--- config.mk ---
export PLATFORM = ihp-sg13g2
export DESIGN_NAME = accum_scratchpad
export DESIGN_NICKNAME = d
export VERILOG_FILES = /design/src/rtl/scratchpad_pkg.sv /design/src/rtl/sat_lane_add.sv /design/src/rtl/accum_scratchpad.sv
export SDC_FILE = /design/constraint.sdc
export NUM_CORES = 1
export LEC_CHECK = 0
export BUFFER_PORTS_ARGS = -buffer_cell sg13g2_buf_2
export CORE_AREA = 35 35 555 558
export CTS_BUF_LIST = sg13g2_buf_4
export CTS_CLUSTER_SIZE = 5
export DETAILED_ROUTE_END_ITERATION = 16
export DIE_AREA = 0 0 590 593
export PLACE_DENSITY_LB_ADDON = 0.25
export SYNTH_ARGS = -nofsm -noshare
export SYNTH_HDL_FRONTEND = slang
export SYNTH_SLANG_ARGS = --single-unit
--- constraint.sdc ---
create_clock -name clk -period 8.1 [get_ports clk]
set_input_delay 2.43 -clock clk [delete_from_list [all_inputs] [get_ports clk]]
set_output_delay 2.43 -clock clk [all_outputs]
set_load 0.01 [all_outputs]
--- src/rtl/scratchpad_pkg.sv ---
// Shared types, write-mode encodings and saturation-bound helpers for the
// accumulating scratchpad.
package scratchpad_pkg;

  typedef enum logic {
    IDLE  = 1'b0,
    CLEAR = 1'b1
  } state_t;

  localparam logic MODE_OVERWRITE  = 1'b0;
  localparam logic MODE_ACCUMULATE = 1'b1;

  // Largest positive value of a w-bit two's complement lane
  function automatic int sat_max(input int unsigned w);
    return (1 << (w - 1)) - 1;
  endfunction

  // Most negative value of a w-bit two's complement lane
  function automatic int sat_min(input int unsigned w);
    return -(1 << (w - 1));
  endfunction

endpackage

--- src/rtl/sat_lane_add.sv ---
// One signed lane: WIDTH+1-bit add, clamp to the WIDTH-bit range, flag on clamp.
module sat_lane_add
  import scratchpad_pkg::*;
#(
  parameter int unsigned WIDTH = 8
) (
  input  logic [WIDTH-1:0] i_a,
  input  logic [WIDTH-1:0] i_b,
  output logic [WIDTH-1:0] o_sum_c,
  output logic             o_ovf_c
);

  localparam logic [WIDTH-1:0] LANE_MAX = WIDTH'(sat_max(WIDTH));
  localparam logic [WIDTH-1:0] LANE_MIN = WIDTH'(sat_min(WIDTH));

  logic [WIDTH:0] w_sum;

  assign w_sum = {i_a[WIDTH-1], i_a} + {i_b[WIDTH-1], i_b};

  // Top two bits disagree only when the true sum leaves the WIDTH-bit range
  always_comb begin
    o_sum_c = w_sum[WIDTH-1:0];
    o_ovf_c = 1'b0;
    if (w_sum[WIDTH] != w_sum[WIDTH-1]) begin
      o_ovf_c = 1'b1;
      o_sum_c = w_sum[WIDTH] ? LANE_MIN : LANE_MAX;
    end
  end

endmodule

--- src/rtl/accum_scratchpad.sv ---
// Row-addressed scratchpad with overwrite / saturating-accumulate writes,
// registered read port and a zeroing sweep after reset or on request.
module accum_scratchpad
  import scratchpad_pkg::*;
#(
  parameter int unsigned WIDTH       = 8,
  parameter int unsigned PARALLELISM = 1,
  parameter int unsigned HEIGHT      = 128
) (
  input  logic                             clk,
  input  logic                             rst_n,
  input  logic                             CS,
  input  logic [$clog2(HEIGHT)-1:0]        read_addr,
  input  logic                             read_en,
  output logic [PARALLELISM*WIDTH-1:0]     qout,
  output logic                             q_valid,
  input  logic [$clog2(HEIGHT)-1:0]        write_addr,
  input  logic                             write_en,
  input  logic                             acc_mode,
  input  logic [PARALLELISM*WIDTH-1:0]     din,
  input  logic                             clear_start,
  output logic                             busy,
  output logic                             sat_flag
);

  localparam int unsigned AW = $clog2(HEIGHT);
  localparam int unsigned RW = PARALLELISM * WIDTH;
  localparam logic [AW-1:0] LAST_ROW = AW'(HEIGHT - 1);

  logic [RW-1:0]          r_mem [HEIGHT];
  state_t                 r_state;
  state_t                 w_state_nxt;
  logic [AW-1:0]          r_clr_ptr;
  logic [AW-1:0]          w_clr_ptr_nxt;
  logic [RW-1:0]          r_qout;
  logic                   r_q_valid;
  logic                   r_busy;
  logic                   r_sat_flag;
  logic [RW-1:0]          w_old_row;
  logic [RW-1:0]          w_acc_row;
  logic [PARALLELISM-1:0] w_lane_ovf;
  logic                   w_wr_ok;
  logic                   w_rd_ok;
  logic                   w_is_acc;

  assign w_old_row = r_mem[write_addr];
  assign w_is_acc  = (acc_mode == MODE_ACCUMULATE);
  // A clear request in the same cycle pre-empts any write
  assign w_wr_ok   = (r_state == IDLE) && !clear_start && CS && write_en;
  assign w_rd_ok   = CS && read_en;

  for (genvar g = 0; g < PARALLELISM; g++) begin : g_lane
    sat_lane_add #(
      .WIDTH (WIDTH)
    ) u_sat_lane_add (
      .i_a     (w_old_row[g*WIDTH +: WIDTH]),
      .i_b     (din[g*WIDTH +: WIDTH]),
      .o_sum_c (w_acc_row[g*WIDTH +: WIDTH]),
      .o_ovf_c (w_lane_ovf[g])
    );
  end

  // Sweep sequencing
  always_comb begin
    w_state_nxt   = r_state;
    w_clr_ptr_nxt = r_clr_ptr;
    if (clear_start) begin
      w_state_nxt   = CLEAR;
      w_clr_ptr_nxt = '0;
    end else if (r_state == CLEAR) begin
      w_clr_ptr_nxt = r_clr_ptr + AW'(1);
      if (r_clr_ptr == LAST_ROW) begin
        w_state_nxt = IDLE;
      end
    end
  end

  always_ff @(posedge clk or negedge rst_n) begin
    if (!rst_n) begin
      r_state    <= CLEAR;
      r_clr_ptr  <= '0;
      r_busy     <= 1'b1;
      r_qout     <= '0;
      r_q_valid  <= 1'b0;
      r_sat_flag <= 1'b0;
    end else begin
      r_state   <= w_state_nxt;
      r_clr_ptr <= w_clr_ptr_nxt;
      r_busy    <= (w_state_nxt == CLEAR);
      r_q_valid <= w_rd_ok;
      // Contents are not trustworthy until the sweep has passed, so read zero
      r_qout    <= (w_rd_ok && (r_state == IDLE)) ? r_mem[read_addr] : '0;
      if (clear_start) begin
        r_sat_flag <= 1'b0;
      end else if (w_wr_ok && w_is_acc && (|w_lane_ovf)) begin
        r_sat_flag <= 1'b1;
      end
    end
  end

  // Storage array carries no reset; the sweep initialises it
  always_ff @(posedge clk) begin
    if (r_state == CLEAR) begin
      r_mem[r_clr_ptr] <= '0;
    end else if (w_wr_ok) begin
      r_mem[write_addr] <= w_is_acc ? w_acc_row : din;
    end
  end

  assign qout     = r_qout;
  assign q_valid  = r_q_valid;
  assign busy     = r_busy;
  assign sat_flag = r_sat_flag;

endmodule
* Word-level counts from Yosys, hierarchy flattened *
Memory sizes are Yosys's and may differ from the RTL's.
Cells that the tools add are included.

cells by class
  equal/unequal tests = 2
  add/subtract/negate cells = 2
  reductions and logical operators = 11
  mux-type cells = 20
  bitwise operators = 1

operator list
  cell                   number
  $mux W8                5
  $mux W7                3
  $mux W1                12
  $add A8 B8 Y9          1
  $reduce_or A8 Y1       1
  $add A7 B1 Y7 const B  1
  $eq A7 B7 Y1 const B   1
  $logic_and A1 B1 Y1    7
  $reduce_bool A2 Y1     2
  $logic_not A1 Y1       1
  $ne A1 B1 Y1           1
  $not A1 Y1             1

storage, ports and cells
  input port bits = 29
  bits in writable memories = 1024
  memories kept = 1
  output and inout port bits = 11
  register bits after elaboration = 18
  word-level logic and storage cells = 42

memories
  name   words  width  read ports  clocked after Yosys merged registers in  wr ports  RTL line                source
  r_mem  128    8      2           0                                        1         accum_scratchpad.sv:30  logic [RW-1:0] r_mem [HEIGHT];

* Longest topological paths before layout *
Gate-level depths: netlist of the first run.

  word-level depth = 9
  depth in mapped cells = 24

* Cells and area by module *
Synthesis of the first run repeated with hierarchy kept, for this count alone.

unflattened totals
  cell total of the unflattened synthesis = 4134
  area, all modules = 106802.9 µm²

by module, submodules not included
  module            sequential area each (µm²)  area each (µm²)  cells each  times used
  accum_scratchpad  51046.3                     106198.8         4078        1
  sat_lane_add      0.0                         604.1            56          1

* Worst setup path before layout of the first run *
OpenSTA, ideal clock, no wires.

  kind = input-to-reg
  start point = input port write_addr[2]
  end point = memory r_mem[0][1] (netlist name)
  arrival time = 4.803 ns
  path slack = 3.169 ns
  library setup time = 0.128 ns
  cell stages on the path = 22
  cell sequence = buf_8 -> buf_16 -> buf_16 -> buf_8 -> buf_8 -> buf_8 -> buf_8 -> mux4_1 -> mux4_1 -> mux4_1 -> mux2_1 -> buf_2 -> or3_1 -> a21o_1 -> buf_4 -> o21ai_1 -> buf_2 -> o21ai_1 -> buf_4 -> buf_16 -> buf_16 -> o21ai_1

on the way
  word-level cells in the longest chain between the ends = 6

RTL lines
  item                                     RTL line                                source
  start: declaration                       accum_scratchpad.sv:17                  input logic [$clog2(HEIGHT)-1:0] write_addr,
  $mem_v2 Z128 W8                          -
  $add A8 B8 Y9                            sat_lane_add.sv:18                      assign w_sum = {i_a[WIDTH-1], i_a} + {i_b[WIDTH-1], i_b};
  $mux W8 or $ne A1 B1 Y1 (tied branches)  sat_lane_add.sv:26, sat_lane_add.sv:24
  $mux W8                                  sat_lane_add.sv:24                      if (w_sum[WIDTH] != w_sum[WIDTH-1]) begin
  $mux W8                                  accum_scratchpad.sv:106                 r_mem[write_addr] <= w_is_acc ? w_acc_row : din;
  $mux W8 (no line)                        -
  end: declaration                         accum_scratchpad.sv:30

Parallel ways exist; a longest one is shown, timed or not.

* Worst setup path after layout of the first run *
  start point = input port write_addr[0]
  end point = memory r_mem[102][2] (netlist name)

The elaborated chain is that of the path after synthesis.

==> results of run 1 <==
[layout make-up]
cell class | count | area, sq um | area share, %
multi-input cells | 4310 | 58700 | 45.5
flip-flops and latches | 1042 | 51000 | 39.6
repair buffers | 1018 | 7720 | 5.98
tie cells | 1024 | 7430 | 5.76
clock buffers | 273 | 3960 | 3.07
clock inverters | 17 | 94.3 | 0.0731
inverters | 15 | 92.5 | 0.0717
diodes | 3 | 16.3 | 0.0127
[per-stage QoR]
step | cell area [sq um] | setup slack [ns] | instances | util [%]
after global routing | 129000 | 0.998 | 7700 | 47.9
after global placement | 125000 | 0.613 | 7409 | 46.4
final | 129000 | 1.10 | 7702 | 47.9
after detailed placement | 125000 | 0.578 | 7409 | 46.4
after floorplan | 129000 | 3.17 | 7309 | -
after CTS | 129000 | 1.37 | 7699 | 47.9
[placed cells by master (no fill, tap or decap), types with 7 or more instances in the layout]
master,n
dfrbpq_1,1042
tiehi,1024
nand2_1,973
buf_1,910
o21ai_1,826
mux4_1,574
buf_4,287
nand3_1,285
and2_1,269
a221oi_1,269
a21o_1,266
mux2_1,254
nor2_1,227
or2_1,139
buf_2,90
a21oi_1,46
nand2b_1,31
nor2b_1,31
inv_1,27
a22oi_1,26
nor4_1,18
nor3_1,14
nand4_1,9
xnor2_1,9
or4_1,7
nand3b_1,7
or3_1,7
[critical path, delay by kind of cell]
| family | cells | cell delay [ns] |
|---|---|---|
| mux | 1 | 0.21 |
| simple gates | 3 | 0.58 |
| compound gates | 8 | 2.48 |
| buf+inv | 7 | 1.85 |
[power by group through the flow]
| stage | logic, W | registers, W | clock network (W) |
|---|---|---|---|
| 2_1_floorplan | 0.000752 | 0.00703 | 0 |
| 3_3_place_gp | 0.000917 | 0.00704 | 0 |
| 3_5_place_dp | 0.000921 | 0.00704 | 0 |
| 4_1_cts | 0.000923 | 0.00695 | 0.00261 |
| 5_1_grt | 0.000994 | 0.00694 | 0.00283 |
| 6_report | 0.000952 | 0.00695 | 0.00264 |
[worst max path at each step]
stage | start | endpoint | slack, ns | cells after the start
after floorplan | write_addr[2] | r_mem[0][1] | 3.17 | 22
after detailed placement | write_addr[0] | r_mem[99][2] | 0.58 | 20
final | write_addr[0] | r_mem[102][2] | 1.10 | 19
after global routing | write_addr[0] | r_mem[102][2] | 1.0 | 19
after global placement | write_addr[0] | r_mem[103][2] | 0.61 | 20
after CTS | write_addr[0] | r_mem[102][2] | 1.37 | 19
[flip-flops by register name, indices dropped and copies added, names as in the netlist]
signal,cells
r_mem,1024
busy,1
q_valid,1
sat_flag,1
r_clr_ptr,7
qout,8
[per-layer routing]
metal,GRT usage [%],vias to the layer above,share of wire (%)
Metal3,20.2,2468,47
Metal2,26.4,26600,46
Metal5,0.228,-,0.78
Metal1,-,25900,-
Metal4,0.931,138,6.8
[cells by family (layout without fill, tap and decap cells)]
kind of cell | after synthesis | after routing
flops | 1042 | 1042
mux | 828 | 828
compound gates | 1437 | 1437
simple gates | 2033 | 2033
other cells | 1 | 1027
xor+xnor | 12 | 12
buf+inv | 933 | 1323
==> run metrics, run 1 <==
status finished with violations; failing checks max-fanout violations; max frequency ~0.14 GHz; Clock Latency Late Sink 0.75 ns; PD cells 81.7 nW/um^2; share of layout cells above drive strength 1 5.13%; Hold Vio Cnt, Final 0; clk sink count about 1.0k; Metal3 WL about 150000 um; vias per cell a little over 7; unrepaired setup endpoints after global routing no; core area 269000 sq um; die outline area between 300000 and 400000 sq um; Slew headroom between 30 and 40%; CTS Buffer Depth 4; fill cell count 15.5k; Critical-path top delay cell o21ai_1; Metal4 WL 22300 um; global-route wire length before repair 466000 um; HP Start r_mem[41][5]; post-synthesis sequential area ratio 42.1%; largest family of logic cells by synthesized area multiplexers; I/O Buffers 39; top cells by area, synth dfrbpq_1, mux4_1, o21ai_1; synth cell count leaders dfrbpq_1, nand2_1, o21ai_1; Reg-to-Reg Start r_mem[98][3]; synthesis-to-finish area growth 6.54%; Post-Route WL 331000 um; Min Clock Period, post-route 7.00 ns; Total Routing Usage GR 11.8%; total global routing overflow 0; vias in the first global route approximately 54k; Combinational Power Share 9.0%; complex-gate fraction of the synthesized area between 10% and 20%; total chip power ~0.011 W; Worst-path clk slew 0.04 ns; Die Height 593 um; CP Launch Type primary input; WHS 0.298 ns; CTS tree done; num ports 40; number of gates resized after cts 0; Site Rows 137; vias after detailed routing around 55k; most frequent cell after synthesis dfrbpq_1; crit path max fanout 8; Iter 0 DRT Violations 4565; crit path cell chain buf_2 -> buf_2 -> buf_2 -> buf_1 -> buf_1 -> mux2_1 -> o21ai_1 -> or4_1 -> a21oi_1 -> a221oi_1 -> nand3_1 -> a22oi_1 -> a221oi_1 -> nor2_2 -> o21ai_1 -> o21ai_1 -> buf_4 -> buf_1 -> o21ai_1; DRT Metal2 WL 151000 um; reg2reg setup slack 3.60 ns; syn_area_per_cell between 15 and 20 sq um; synthesis warning total 1; H-tree levels 5; Layout Nets between 7k and 8k; cell taking the most area after synthesis dfrbpq_1; DRC violations left 0; critical path class in -> reg; clock power share 25.1%; Setup Buffers After CTS 0; Top FF cell, synth dfrbpq_1; tap cells 0; Yosys cell types 39; Die X 590 um; VDD IR max between 2000 and 2500 uV; Yosys top cell area share a little over two fifths; Most common cell on crit path o21ai_1; Post-DP HPWL around 260000 um; pins over their slew limit 0; Psw 0.00194 W; period utilisation layout 86.4%; GPL Wtd Cong 0.544; R2R cell count 13; Fin Setup TNS 0 ns; largest net degree at the start of global routing 17; Hold Path Class reg -> reg; P_int 0.00860 W; DR WL/cell 43.0 um; skew final 0.0785 ns; FF-to-FF End r_mem[102][2]; leakage power between 9000 and 10000 nW; hold endpoint r_mem[41][5]; max-fanout violation count 1; # hold bufs at CTS 0; Slew @ Worst Pin 1.60 ns; remaining antenna violation count 0; Post-Synthesis Cell Area 121000 sq um; Arr. time, crit path between 7 and 8 ns; CTS Buf Count 261; sw frac 18.4%; Seq pwr share 65.9%; Yosys reg bits 1042; XOR/XNOR share of the synthesized area 0.144%; multiplexer share of the synthesized area 21.9%; Root Buffer buf_4; Crit. End Element flop; crit-path max cell delay 1.23 ns; Post-Synthesis Cells between 6k and 7k; # setup viols final 0; max cap viols 0; WP data required roughly 8.7 ns; initial antenna violation count 8; TritonRoute pass-1 iters 5; hold depth 2; initial core utilization about 45%; area share of and/or/nand/nor cells after synthesis between 10% and 20%
Note: power is estimated with default switching activity, not from simulation.
==> inputs of run 2 (changes only) <==
--- a/config.mk
+++ b/config.mk
@@ -12,6 +12,7 @@
 export DETAILED_ROUTE_END_ITERATION = 16
 export DIE_AREA = 0 0 590 593
 export PLACE_DENSITY_LB_ADDON = 0.25
+export RECOVER_POWER = 50
 export SYNTH_ARGS = -nofsm -noshare
 export SYNTH_HDL_FRONTEND = slang
 export SYNTH_SLANG_ARGS = --single-unit
==> run metrics, run 2 (synthesis gave the netlist of run 1 again) <==
Die X 590 um; max cap viols 0; period utilisation layout 91.4%; Arr. time, crit path 7.96 ns; synthesis-to-finish area growth 6.44%; pins over their slew limit 0; skew final 0.0773 ns; Place WS 0.578 ns; tap cells 0; largest net degree at the start of global routing 17; I/O Buffers 39; # hold bufs at CTS 0; Total Routing Usage GR 11.8%; Post-Route WL 331000 um; Worst-path clk slew 0.04 ns; Hold Path Class reg -> reg; H-tree levels 5; clk sink count 1042; global-route wire length before repair ~470000 um; initial core utilization 45.0%; Layout Nets 7701; unrepaired setup endpoints after global routing no; status finished with violations; num ports 40; crit path max fanout 8; most frequent cells in the layout dfrbpq_1, tiehi, nand2_1; Crit. End Element flop; # setup viols final 0; R2R cell count 13; Post-DP HPWL 259000 um; commonest non-fill, non-tap cell in the layout dfrbpq_1; remaining antenna violation count 0; die outline area roughly 350000 sq um; Slew @ Worst Pin 1.63 ns; reg2reg setup slack between 3 and 4 ns; leakage power 9270 nW; FF-to-FF End r_mem[102][2]; VDD IR max 2440 uV; Fin Setup TNS 0 ns; failing checks max-fanout violations; GPL Wtd Cong 0.544; max frequency 0.135 GHz; Iter 0 DRT Violations 4538; fill cell count 15.5k; critical path class in -> reg; Reg-to-Reg Start r_mem[98][3]; Root Buffer buf_4; dpl cells between 7k and 8k; Hold Vio Cnt, Final 0; number of gates resized after cts 0; Setup Buffers After CTS 0; Min Clock Period, post-route 7.40 ns; Clock Latency Late Sink 0.75 ns; vias per cell 7.17; CP Launch Type primary input; TritonRoute pass-1 iters 5; vias in the first global route 53.9k; number of flip-flops in the largest register ~1.0k; core area 269000 sq um; initial antenna violation count 9; DRC violations left 0; non-filler instance count after layout 7701; PD cells roughly 80 nW/um^2; crit path from write_addr[0]; Top reg by flops r_mem; FF+latch area 51000 sq um; multi-input logic area 58700 sq um; CTS Buf Count 261; max-fanout violation count 1; final cell utilization of the core about 48%; DR WL/cell ~43 um; WHS about 0.3 ns; share of layout cells above drive strength 1 4.62%; Site Rows 137; total global routing overflow 0; Final WS setup 0.700 ns; WP data required between 8 and 9 ns; CTS Buffer Depth 4; Die Height between 500 and 600 um; Setup crit end r_mem[102][2]; Slew headroom a little over a third; CTS tree done; vias after detailed routing 55.2k
==> run 2: cell count changes in the layout (fill, tap and decap cells not counted) <==
cell       change
antennanp      -1
a21oi_2        -1
buf_2         -30
nor2_2         -1
nor2_1         +1
a21oi_1        +1
buf_8          -1
buf_1         +37
buf_4          -6
==> run 2: where the power goes <==
part	internal, W	switching, W
Sequential	0.00694	0.00000262
Combinational	0.000409	0.000537
Clock	0.00124	0.00140
Total	0.00859	0.00194
==> run 2: final cells by class <==
cell class,count,share of cell area (%)
clock inverter,17,0.0732
clock buffer,273,3.07
sequential,1042,39.6
tie,1024,5.77
inverter,15,0.0718
multi-input combinational,4310,45.5
antenna,2,0.00845
timing repair buffer,1018,5.90
==> run 2: critical path, stage by stage <==
cell and delay, ns:
buf_1 0.33, buf_1 0.35, buf_1 0.33, buf_1 0.30, mux4_1 0.29, mux4_1 0.29, a221oi_1 0.42, nand3_1 0.26
a22oi_1 0.22, a221oi_1 0.22, nor2_1 0.29, o21ai_1 0.20, o21ai_1 1.26, buf_4 0.43, buf_1 0.22, o21ai_1 0.11
==> run 2: worst min path at each step <==
stage | slack [ns] | endpoint | cells past startpoint | start
global placement | 0.28 | r_mem[3][5] | 2 | r_mem[3][5]
detailed placement | 0.29 | r_mem[100][6] | 2 | r_mem[100][6]
global route | 0.31 | r_mem[69][0] | 2 | r_mem[69][0]
CTS | 0.30 | r_mem[3][5] | 2 | r_mem[3][5]
finish | 0.30 | r_mem[15][5] | 2 | r_mem[15][5]
floorplan | 0.27 | r_mem[33][0] | 2 | r_mem[33][0]
==> run 2: routing by layer <==
metal	wire (um)	vias up	track usage [%]	share of wire [%]
Metal4	22300	153	0.931	6.7
Metal2	151000	26600	26.4	46
Metal3	154000	2499	20.2	47
Metal5	2650	-	0.228	0.80
Metal1	-	25900	-	-
==> run 2: through the flow <==
stage	instance area (sq um)	total power [W]
6_report	129000	0.0105
5_1_grt	129000	0.0108
4_1_cts	129000	0.0105
3_5_place_dp	125000	0.00796
3_3_place_gp	125000	0.00795
2_1_floorplan	129000	0.00779
==> inputs of run 3 (changes only) <==
==> constraint.sdc (replaced) <==
create_clock -name clk -period 9.1 [get_ports clk]
set_input_delay 2.73 -clock clk [delete_from_list [all_inputs] [get_ports clk]]
set_output_delay 2.73 -clock clk [all_outputs]
set_load 0.01 [all_outputs]
==> run metrics, run 3 (synthesis gave the netlist of run 1 again) <==
status finished with violations; failing checks max-fanout violations; Post-Route WL 328000 um; Root Buffer buf_4; # hold bufs at CTS 0; synthesis-to-finish area growth 6.20%; number of flip-flops in the largest register just over 1k; num ports 40; share of layout cells above drive strength 1 roughly 4.2%; H-tree levels 5; GPL Wtd Cong between 0.5 and 0.6; # setup viols final 0; skew final 0.0573 ns; max cap viols 0; Setup Buffers After CTS 0; non-filler instance count after layout 7681; commonest non-fill, non-tap cell in the layout dfrbpq_1; Total Routing Usage GR 11.7%; TritonRoute pass-1 iters 5; core area 269000 sq um; max-fanout violation count 1; top cell family by delay on the critical path buffers and inverters; Worst-path clk slew 0.04 ns; Min Clock Period, post-route 7.78 ns; Layout Nets around 7.7k; Fin Setup TNS 0 ns; Metal2 Usage GRT 26.2%; Clock Latency Late Sink 0.74 ns; crit path max fanout 8; unrepaired setup endpoints after global routing no; pins over their slew limit 0; vias in the first global route 53.8k; PD cells 72.8 nW/um^2; initial core utilization 45.0%; Slew @ Worst Pin 1.27 ns; crit-path max cell delay 1.02 ns; remaining antenna violation count 0; Hold Vio Cnt, Final 0; Iter 0 DRT Violations 4488; CTS tree done; Die Height 593 um; die outline area ~350000 sq um; grt peak-use layer Metal2; total global routing overflow 0; DRC violations left 0; FF+latch area 51000 sq um; VDD IR max 2850 uV; Post-DP HPWL approximately 260000 um; CTS Buffer Depth 4; period utilisation layout 85.5%; Hold Path Class reg -> reg; vias after detailed routing about 55k; tap cells 0; WP buf/inv 8; max frequency 0.129 GHz; GR Layer Usage Metal3 20.0%; Critical-path top delay cell o21ai_1; Arr. time, crit path 8.34 ns; multi-input logic area 58700 sq um; initial antenna violation count 9; leakage power 9280 nW; Place WS 1.05 ns; number of gates resized after cts 0; I/O Buffers 39; Most common cell on crit path buf_1; largest net degree at the start of global routing 17; most frequent cells in the layout dfrbpq_1, tiehi, nand2_1; clk sink count 1042; final cell utilization of the core between 40% and 50%; fill cell count 15.5k; CTS Buf Count roughly 260; DR WL/cell 42.7 um; critical path class in -> reg; Die X 590 um; WP data required 9.66 ns; global-route wire length before repair 463000 um; Site Rows between 100 and 150; dpl cells ~7.4k; Final WS setup 1.32 ns; crit path cell chain buf_1 -> buf_1 -> buf_1 -> buf_1 -> buf_1 -> mux4_1 -> nor2b_1 -> nor4_1 -> nor4_1 -> a221oi_1 -> nand2_1 -> a21o_1 -> a221oi_1 -> nor2_1 -> o21ai_1 -> buf_1 -> buf_2 -> buf_1 -> nand3_1 -> o21ai_1; Crit. End Element flop; Metal4 Use GR less than 1%; reg2reg setup slack 4.11 ns; vias per cell 7.14; CP Launch Type primary input; Slew headroom 49.3%; Top reg by flops r_mem
-- run 3: worst paths after layout --
check,cells past startpoint,end,startpoint
max,20,r_mem[3][1],write_addr[2]
min,2,r_mem[44][2],r_mem[44][2]
max reg2reg,15,r_mem[3][1],r_mem[105][2]
min reg2reg,2,r_mem[44][2],r_mem[44][2]
max in group asynchronous,3,r_clr_ptr[1],rst_n
min in group asynchronous,1,qout[1],rst_n
-- run 3: tightest hold or removal path, delay by kind of cell, from the launching register on --
family	cells	cell delay, ns
DFF	1	0.19
AOI/OAI and AO/OA	1	0.04
and+or+nand+nor	1	0.04
-- run 3: final cells by class --
type | instances | share of cell area, %
Inverter | 15 | 0.0719
Timing Repair Buffer | 992 | 5.66
Clock buffer | 273 | 3.08
Antenna cell | 4 | 0.0169
Multi-Input combinational cell | 4310 | 45.6
Clock inverter | 21 | 0.0917
Sequential cell | 1042 | 39.7
Tie cell | 1024 | 5.78
-- run 3: where the power goes --
group	internal [W]	switching [W]
registers	0.00618	0.00000225
logic	0.000356	0.000474
clock network	0.00111	0.00123
total	0.00764	0.00171
-- run 3: routing by layer --
metal | wire [um] | share of wire, % | vias to the layer above
Metal5 | 2360 | 0.72 | -
Metal4 | 22300 | 6.8 | 150
Metal3 | 153000 | 47 | 2491
Metal2 | 150000 | 46 | 26300
Metal1 | - | - | 25900
-- run 3: per-stage QoR --
step / cell area [sq um] / power (W) / hold slack (ns)
after floorplan: 129000 / 0.00693 / 0.270
after global placement: 125000 / 0.00707 / 0.281
after detailed placement: 125000 / 0.00707 / 0.288
after CTS: 129000 / 0.00930 / 0.300
after global routing: 129000 / 0.00956 / 0.314
final: 129000 / 0.00936 / 0.298
